===== src/rtl/shift_div8.sv =====
// 8-bit unsigned restoring divider, one quotient bit per clock.
// Define SHIFT_DIV8_DBZ_EN to short-circuit and flag divide-by-zero.
module shift_div8 (
  input  logic       clk,
  input  logic       rst,
  input  logic       start,
  input  logic [7:0] a,
  input  logic [7:0] b,
  output logic [7:0] q,
  output logic [7:0] r,
  output logic       busy,
  output logic       done,
  output logic       dbz
);

  typedef enum logic [1:0] {
    S_IDLE,
    S_RUN,
    S_DONE
  } state_t;

  state_t     state_q, state_d;
  logic [7:0] rem_q, rem_d;
  logic [7:0] quo_q, quo_d;
  logic [7:0] div_q, div_d;
  logic [2:0] cnt_q, cnt_d;
  logic [7:0] q_q, q_d;
  logic [7:0] r_q, r_d;
  logic       dbz_q, dbz_d;

  logic [8:0] t;
  logic [8:0] dif;
  logic       fits;
  logic [7:0] rem_nx;
  logic [7:0] quo_nx;
  logic       zero_b;

  always_comb begin
    t      = {rem_q, quo_q[7]};
    dif    = t - {1'b0, div_q};
    fits   = ~dif[8];
    rem_nx = fits ? dif[7:0] : t[7:0];
    quo_nx = {quo_q[6:0], fits};
  end

`ifdef SHIFT_DIV8_DBZ_EN
  assign zero_b = (b == 8'd0);
`else
  assign zero_b = 1'b0;
`endif

  always_comb begin
    state_d = state_q;
    rem_d   = rem_q;
    quo_d   = quo_q;
    div_d   = div_q;
    cnt_d   = cnt_q;
    q_d     = q_q;
    r_d     = r_q;
    dbz_d   = dbz_q;
    unique case (state_q)
      S_IDLE, S_DONE: begin
        if (start) begin
          quo_d   = a;
          div_d   = b;
          rem_d   = 8'd0;
          cnt_d   = 3'd7;
          dbz_d   = 1'b0;
          state_d = S_RUN;
          // zero divisor bypasses the iterations entirely
          if (zero_b) begin
            q_d     = 8'hFF;
            r_d     = a;
            dbz_d   = 1'b1;
            state_d = S_DONE;
          end
        end else if (state_q == S_DONE) begin
          state_d = S_IDLE;
        end
      end
      S_RUN: begin
        rem_d = rem_nx;
        quo_d = quo_nx;
        cnt_d = cnt_q - 3'd1;
        if (cnt_q == 3'd0) begin
          q_d     = quo_nx;
          r_d     = rem_nx;
          state_d = S_DONE;
        end
      end
      default: state_d = S_IDLE;
    endcase
  end

  always_ff @(posedge clk) begin
    if (rst) begin
      state_q <= S_IDLE;
      rem_q   <= 8'd0;
      quo_q   <= 8'd0;
      div_q   <= 8'd0;
      cnt_q   <= 3'd0;
      q_q     <= 8'd0;
      r_q     <= 8'd0;
      dbz_q   <= 1'b0;
    end else begin
      state_q <= state_d;
      rem_q   <= rem_d;
      quo_q   <= quo_d;
      div_q   <= div_d;
      cnt_q   <= cnt_d;
      q_q     <= q_d;
      r_q     <= r_d;
      dbz_q   <= dbz_d;
    end
  end

  assign q    = q_q;
  assign r    = r_q;
  assign dbz  = dbz_q;
  assign busy = (state_q == S_RUN);
  assign done = (state_q == S_DONE);

endmodule


===== config.mk =====
export PLATFORM = asap7
export DESIGN_NAME = shift_div8
export DESIGN_NICKNAME = d
export VERILOG_FILES = /design/src/rtl/shift_div8.sv
export SDC_FILE = /design/constraint.sdc
export NUM_CORES = 1
export LEC_CHECK = 0
export BUFFER_PORTS_ARGS = -buffer_cell BUFx2_ASAP7_75t_R
export CORE_ASPECT_RATIO = 1.1
export CORE_MARGIN = 1
export CORE_UTILIZATION = 58
export CORNER = TC
export CTS_CLUSTER_DIAMETER = 10
export DETAILED_ROUTE_END_ITERATION = 10
export PLACE_DENSITY = 0.86
export SETUP_SLACK_MARGIN = 2.0
export SKIP_LAST_GASP = 1
export SLEW_MARGIN = 10
export SYNTH_ARGS = -nofsm -noshare
export SYNTH_HDL_FRONTEND = slang
export SYNTH_SLANG_ARGS = --single-unit
export TNS_END_PERCENT = 30

===== constraint.sdc =====
# times in ps, capacitances in fF
create_clock -name clk -period 690 [get_ports clk]
set_clock_uncertainty 10 [all_clocks]
set_input_delay 103.5 -clock clk [delete_from_list [all_inputs] [get_ports clk]]
set_output_delay 103.5 -clock clk [all_outputs]
set_load 1 [all_outputs]

===== asap7_excerpts/config.mk =====
# From asap7/config.mk (excerpt)
# A value set with ?= is a default, which the design's own settings replace.
export DONT_USE_CELLS          = *x1p*_ASAP7* *xp*_ASAP7*
export DONT_USE_CELLS          += SDF* ICG*
export IO_PLACER_H             ?= M4
export IO_PLACER_V             ?= M5
export MIN_ROUTING_LAYER       ?= M2
export MIN_CLK_ROUTING_LAYER   ?= M4
export MAX_ROUTING_LAYER       ?= M7

===== asap7_excerpts/tech.lef =====
# From asap7/lef/asap7_tech_1x_201209.lef (excerpt)
LAYER M2
  TYPE ROUTING ;
  DIRECTION HORIZONTAL ;
  WIDTH 0.018 ;
  PITCH 0.045 0.036 ;
END M2
LAYER M3
  TYPE ROUTING ;
  DIRECTION VERTICAL ;
  PITCH 0.036 ;
  WIDTH 0.018 ;
END M3
LAYER M4
  TYPE ROUTING ;
  DIRECTION HORIZONTAL ;
  PITCH 0.048 ;
  WIDTH 0.024 ;
END M4
LAYER M5
  TYPE ROUTING ;
  DIRECTION VERTICAL ;
  PITCH 0.048 ;
  WIDTH 0.024 ;
END M5
LAYER M6
  TYPE ROUTING ;
  DIRECTION HORIZONTAL ;
  PITCH 0.064 ;
  WIDTH 0.032 ;
END M6
LAYER M7
  TYPE ROUTING ;
  DIRECTION VERTICAL ;
  PITCH 0.064 ;
  WIDTH 0.032 ;
  TYPE ROUTING ;
  DIRECTION VERTICAL ;
END M7
# From asap7/lef/asap7sc7p5t_28_R_1x_220121a.lef (excerpt)
SITE asap7sc7p5t
  CLASS CORE ;
  SIZE 0.054 BY 0.270 ;
END asap7sc7p5t

===== asap7_excerpts/setRC.tcl =====
# From asap7/setRC.tcl (excerpt)
# kohm/um and fF/um, for estimates until the routed wires are extracted.
set_layer_rc -layer M2 -resistance 4.62311E-02 -capacitance 1.84542E-01
set_layer_rc -layer M3 -resistance 3.63251E-02 -capacitance 1.53955E-01
set_layer_rc -layer M4 -resistance 2.03083E-02 -capacitance 1.89434E-01
set_layer_rc -layer M5 -resistance 1.93005E-02 -capacitance 1.71593E-01
set_layer_rc -layer M6 -resistance 1.18619E-02 -capacitance 1.76146E-01
set_layer_rc -layer M7 -resistance 1.25311E-02 -capacitance 1.47030E-01
set_wire_rc -signal -resistance 3.23151E-02 -capacitance 1.73323E-01
set_wire_rc -clock -resistance 5.13971E-02 -capacitance 1.44549E-01

===== asap7_excerpts/cells.lib =====
/* Excerpt of the cell library that the flow read, with its values unchanged. Cells: for some kinds
   of gate, the type with the most instances after synthesis. It also covers part of the worst setup
   path after layout. Some of that path's arcs have their delay table, with only the index points
   near the path's slews and loads. Units and nominal conditions, the same in each file, are given
   once. Other cells, attributes and tables are omitted. */
/* asap7/lib/NLDM/asap7sc7p5t_INVBUF_RVT_TT_nldm_220122.lib.gz */
library (asap7sc7p5t_INVBUF_RVT_TT_nldm_211120) {
  delay_model : table_lookup;
  capacitive_load_unit (1,ff);
  leakage_power_unit : "1pW";
  time_unit : "1ps";
  voltage_unit : "1V";
  nom_temperature : 25;
  nom_voltage : 0.7;
  operating_conditions (PVT_0P7V_25C) {
    process : 1;
    temperature : 25;
    voltage : 0.7;
  }
  lu_table_template (delay_template_7x7_x1) {
    variable_1 : input_net_transition;
    variable_2 : total_output_net_capacitance;
  }
  cell (BUFx2_ASAP7_75t_R) {
    area : 0.0729;
    pin (Y) {
      direction : output;
      function : "A";
      timing () {
        related_pin : "A";
        timing_sense : positive_unate;
        timing_type : combinational;
        cell_rise (delay_template_7x7_x1) {
          index_1 ("40, 80, 160");
          index_2 ("1.44, 2.88, 5.76");
          values ( \
            "27.6291, 31.04, 37.1229", \
            "34.9755, 38.488, 44.615", \
            "44.65, 48.4698, 54.6971" \
          );
        }
      }
    }
    pin (A) {
      direction : input;
      capacitance : 0.534279;
      rise_capacitance : 0.534279;
      fall_capacitance : 0.53423;
    }
  }
  cell (INVx1_ASAP7_75t_R) {
    area : 0.04374;
    leakage_power () {
      value : 51.1588;
    }
    pin (Y) {
      direction : output;
      function : "!A";
      timing () {
        related_pin : "A";
        timing_sense : negative_unate;
        timing_type : combinational;
        cell_rise (delay_template_7x7_x1) {
          index_1 ("20, 40, 80");
          index_2 ("2.88, 5.76, 11.52");
          values ( \
            "21.1646, 32.4575, 55.0418", \
            "28.2361, 39.9619, 62.513", \
            "38.7407, 54.3196, 77.9532" \
          );
        }
      }
    }
    pin (A) {
      direction : input;
      capacitance : 0.619928;
      rise_capacitance : 0.619928;
      fall_capacitance : 0.619647;
    }
  }
}
/* asap7/lib/NLDM/asap7sc7p5t_OA_RVT_TT_nldm_211120.lib.gz */
library (asap7sc7p5t_OA_RVT_TT_nldm_211120) {
  cell (OA211x2_ASAP7_75t_R) {
    area : 0.11664;
    leakage_power () {
      value : 158.446;
    }
    pin (Y) {
      direction : output;
      function : "(A1 * B * C) + (A2 * B * C)";
    }
    pin (A1) {
      direction : input;
      capacitance : 0.488092;
      rise_capacitance : 0.483123;
      fall_capacitance : 0.488092;
    }
    pin (A2) {
      direction : input;
      capacitance : 0.516908;
      rise_capacitance : 0.516651;
      fall_capacitance : 0.516908;
    }
    pin (B) {
      direction : input;
      capacitance : 0.393812;
      rise_capacitance : 0.393812;
      fall_capacitance : 0.387549;
    }
    pin (C) {
      direction : input;
      capacitance : 0.404454;
      rise_capacitance : 0.404454;
      fall_capacitance : 0.395856;
    }
  }
}
/* asap7/lib/NLDM/asap7sc7p5t_SEQ_RVT_TT_nldm_220123.lib */
library (asap7sc7p5t_SEQ_RVT_TT_nldm_220123) {
  lu_table_template (delay_template_7x7) {
    variable_1 : input_net_transition;
    variable_2 : total_output_net_capacitance;
  }
  cell (DFFHQNx1_ASAP7_75t_R) {
    area : 0.2916;
    leakage_power () {
      value : 229.737;
    }
    pin (QN) {
      direction : output;
      function : "IQN";
      timing () {
        related_pin : "CLK";
        timing_sense : non_unate;
        timing_type : rising_edge;
        cell_fall (delay_template_7x7) {
          index_1 ("20, 40, 80");
          index_2 ("1.44, 2.88");
          values ( \
            "55.6394, 63.9543", \
            "61.2689, 69.5821", \
            "69.0054, 77.3232" \
          );
        }
      }
    }
    pin (CLK) {
      direction : input;
      capacitance : 0.474736;
      rise_capacitance : 0.474467;
      fall_capacitance : 0.474736;
    }
    pin (D) {
      direction : input;
      capacitance : 0.558822;
      rise_capacitance : 0.558822;
      fall_capacitance : 0.555706;
    }
    ff (IQN,IQNN) {
      clocked_on : "CLK";
      next_state : "!D";
    }
  }
}
/* asap7/lib/NLDM/asap7sc7p5t_SIMPLE_RVT_TT_nldm_211120.lib.gz */
library (asap7sc7p5t_SIMPLE_RVT_TT_nldm_211120) {
  lu_table_template (delay_template_7x7_x1) {
    variable_1 : input_net_transition;
    variable_2 : total_output_net_capacitance;
  }
  cell (NAND2x1_ASAP7_75t_R) {
    area : 0.08748;
    pin (Y) {
      direction : output;
      function : "(!A) + (!B)";
      timing () {
        related_pin : "B";
        timing_sense : negative_unate;
        timing_type : combinational;
        cell_fall (delay_template_7x7_x1) {
          index_1 ("20, 40, 80, 160");
          index_2 ("2.88, 5.76");
          values ( \
            "17.7457, 25.9856", \
            "23.1671, 32.7547", \
            "30.0204, 43.0511", \
            "38.4652, 56.308" \
          );
        }
      }
    }
    pin (A) {
      direction : input;
      capacitance : 0.990183;
      rise_capacitance : 0.990183;
      fall_capacitance : 0.953971;
    }
    pin (B) {
      direction : input;
      capacitance : 0.990331;
      rise_capacitance : 0.988843;
      fall_capacitance : 0.990331;
    }
  }
}

# Cells and area after synthesis, for the excerpt's cell types
[synth_cells_by_type] lib_cell="DFFHQNx1" count=45 total_area_um2=13.122
[synth_cells_by_type] lib_cell="INVx1" count=44 total_area_um2=1.925
[synth_cells_by_type] lib_cell="OA211x2" count=21 total_area_um2=2.449
[synth_cells_by_type] lib_cell="NAND2x1" count=21 total_area_um2=1.837
[synth_cells_by_type] lib_cell="BUFx2" count=11 total_area_um2=0.802
[synth_cells_by_type] lib_cell="other types (34)" count=135 total_area_um2=15.440
[synth_cells_by_type] lib_cell="all cells" count=277 total_area_um2=35.575

# Worst setup path after layout, arc by arc
# With extracted wires. A load is pins plus wire; the timer also models wire resistance, so a delay can differ from the table's value at that load.
[layout_launch] kind="reg2out" launch_clk_at_ps=57.7
[layout_path_arcs] lib_cell="DFFHQNx1" arc="CLK -> QN" edge_in_out="rise -> fall" wire_delay_in_ps=0.0 in_slew_ps=47.5 load_fF=2.71 arc_delay_ps=69.9 out_arrival_ps=127.6
[layout_path_arcs] lib_cell="INVx1" arc="A -> Y" edge_in_out="fall -> rise" wire_delay_in_ps=0.2 in_slew_ps=34.3 load_fF=7.16 arc_delay_ps=43.1 out_arrival_ps=170.9
[layout_path_arcs] lib_cell="NAND2x1" arc="B -> Y" edge_in_out="rise -> fall" wire_delay_in_ps=0.4 in_slew_ps=69.7 load_fF=3.74 arc_delay_ps=31.7 out_arrival_ps=202.9
[layout_path_arcs] lib_cell="INVx1" arc="A -> Y" edge_in_out="fall -> rise" wire_delay_in_ps=0.4 in_slew_ps=40.6 load_fF=9.98 arc_delay_ps=56.3 out_arrival_ps=259.6
[layout_path_arcs] lib_cell="BUFx2" arc="A -> Y" edge_in_out="rise -> rise" wire_delay_in_ps=0.6 in_slew_ps=95.6 load_fF=1.24 arc_delay_ps=36.3 out_arrival_ps=296.6
[layout_capture] t_arrival_ps=296.7 required_time_ps=576.5 setup_slack_ps=279.8

==> out/qor.yml <==
initial_core_util: 0.594
critPathArrivalTime_ps: 297
synthArstFlopShare: 0
nFillCells: 316
holdPathStages: 1
dpl.hpwl_um: 481
clkTransAtPathRegs_ps: 48
cp_data_required_time_ps: 577
cts_setup_buffers: 0
vias: 2488
num_io_pins: 38
status: "finished clean"
setup_tns_ps: 0
worstHoldStart: "quo_q[1]$_SDFFE_PP0P_"
max_slew_margin: 0.389
netlist_instances: 277
critPathKind: "flip-flop to primary output"
fin_hold_ws_ps: 54.3
grt_max_degree: 33
min-delay-path-class: "flip-flop to flip-flop"
die_h_um: 10.2
crit_cells: 4
path_common_cell: "INVx1"
area_delta_synth_final_pct: 11.7
avgSynthCellArea_um2: 0.128
leakage_nw: 34.7
clk_path_buf_depth: 2
ant_nets: 0
routed_wirelength_um: 644
finalSetupViolCount: 0
r2r-start: "div_q[0]$_SDFFE_PP0P_"
seq_area_frac_synth: 0.369
cap_violations: 0
worst_path_max_delay_cell: "DFFHQNx1"
ff2ff_path_depth: 9
cts_root_buffer: "BUFx2"
drc_errors: 0
wl_per_cell_um: 1.76
fin_nets: 325
grt_overflow_total: 0
grt_pass1_wl_mm: 1.05
htree_levels: 2
fp.dieW_um: 9.47
synth_nets: 297
yosys_most_used_dff: "DFFHQNx1"
power-per-cell-area_nw_per_um2: 5230
grt_use_total: 0.0847
clock.fmax_mhz: 2440
min_period_over_period: 0.595
cts_made_buffers: 5
port_buffers: 36
crit_path_end_kind: "primary output"
syn_area_um2: 35.6
drive_gt1_frac: 0.435
slew_violations: 0
final_common_cell: "DFFHQNx1"
core-area_um2: 59.9
final_cell_mix: "45 x DFFHQNx1, 44 x INVx1, 41 x BUFx2, 21 x NAND2x1, 21 x OA211x2"
cts-hold-fix-buffers: 0
critPathBufInv: 3
cts.sinks: 45
rsz0062_at_grt: "no"
min_period_ps: 410
setup.worst_path.start_class: "flip-flop"
path_max_fanout: 12
cts_resized: 0
ys.warnings.count: 1
critPathTopFamily: "buffers and inverters"
die_area_um2: 96.7
rows: 30
cts_tree: "done"
clk_latency_ps: 58
crit_chain: "INVx1, NAND2x1, INVx1, BUFx2"
slowest_delay_ps: 70
n_antenna_cell: 0
worst_pin_slew_ps: 196
synth_cell_type_count: 39
dr.pass1.iters: 3
ys_ff_latch: 45
gp_congestion: 0.514
crit_start: "state_q[0]$_SDFFE_PP0P_"
grt_pass1_vias: 2432
finalHoldViolCount: 0
drtIter0Drc: 51
ir_drop_mv: 1.29
viasPerCell: 6.80
where the power goes:
part,switching [mW],internal [mW]
Clock,0.0289,0.0239
Combinational,0.0311,0.0318
Sequential,0.00610,0.0859
Total,0.0662,0.142
cell usage after synthesis, drive strengths merged (10+ instances only):
library cell   n  share of area
BUF           15          0.035
NAND2         21          0.052
INV           44          0.054
OA21          14          0.040
NOR2          14          0.034
DFFHQN        45           0.37
AND3          10          0.026
AO32          13          0.044
XNOR2         13          0.060
OR3           13          0.032
OA211         21          0.069
AND2          13          0.032
worst reg2reg max path, stage delays in order (launching register included):
cell and delay, ps:
DFFHQNx1 67, INVx1 24, AND2x2 26, FAx1 25, MAJx2 39, OAI21x1 22
AOI21x1 27, XNOR2x1 62, OR2x4 52, AO32x1 24
final cells by class:
class,count,area (um2),share of cell area
clock buffer,6,0.802,0.0202
clock inverter,2,0.233,0.00587
inverter,44,1.92,0.0484
multi-input combinational,172,19.2,0.484
sequential,45,13.1,0.330
tap,60,1.75,0.0440
tie,1,0.0437,0.00110
timing repair buffer,36,2.62,0.0660
per-layer routing:
| metal | vias up | track usage | wire length (um) |
|---|---|---|---|
| M7 | - | 0 | 0 |
| M6 | 0 | 0 | 0 |
| M5 | 0 | 0.0304 | 29 |
| M4 | 27 | 0.0201 | 52 |
| M3 | 132 | 0.190 | 332 |
| M2 | 1343 | 0.169 | 230 |
| M1 | 986 | - | - |
registers in the layout (all words and copies together), names as in the netlist:
| name | cells |
|---|---|
| rem_q | 8 |
| q | 8 |
| cnt_q | 3 |
| state_q | 2 |
| quo_q | 8 |
| div_q | 8 |
| r | 8 |
per-stage QoR:
step                      area (um2)  worst slack (ps)  cells  power, mW   util
final                           39.7               280    366      0.208  0.663
after CTS                       39.7               279    366      0.208  0.663
after floorplan                 35.6               354    277      0.152      -
after global routing            39.7               265    366      0.213  0.663
after global placement          38.7               316    358      0.158  0.646
after detailed placement        38.7               309    358      0.158  0.646
kinds of logic (layout without fill, tap and decap cells):
kind of cell,count (synthesis),in the layout,synth area share
XOR/XNOR,15,15,0.0693
buffers and inverters,59,88,0.0889
flip-flops,45,45,0.369
other,1,1,0.00123
AO/OA/AOI/OAI,69,69,0.242
AND/OR/NAND/NOR,83,83,0.209
adder cells (fa/ha/maj),5,5,0.0209
path summary, 6_finish.rpt:
check | to | slack (ps)
max | busy | 280
min reg2reg | quo_q[2]$_SDFFE_PP0P_ | 54
min | quo_q[2]$_SDFFE_PP0P_ | 54
max reg2reg | rem_q[7]$_SDFFE_PP0P_ | 301
No activity file was read; power rests on OpenSTA's default activity.
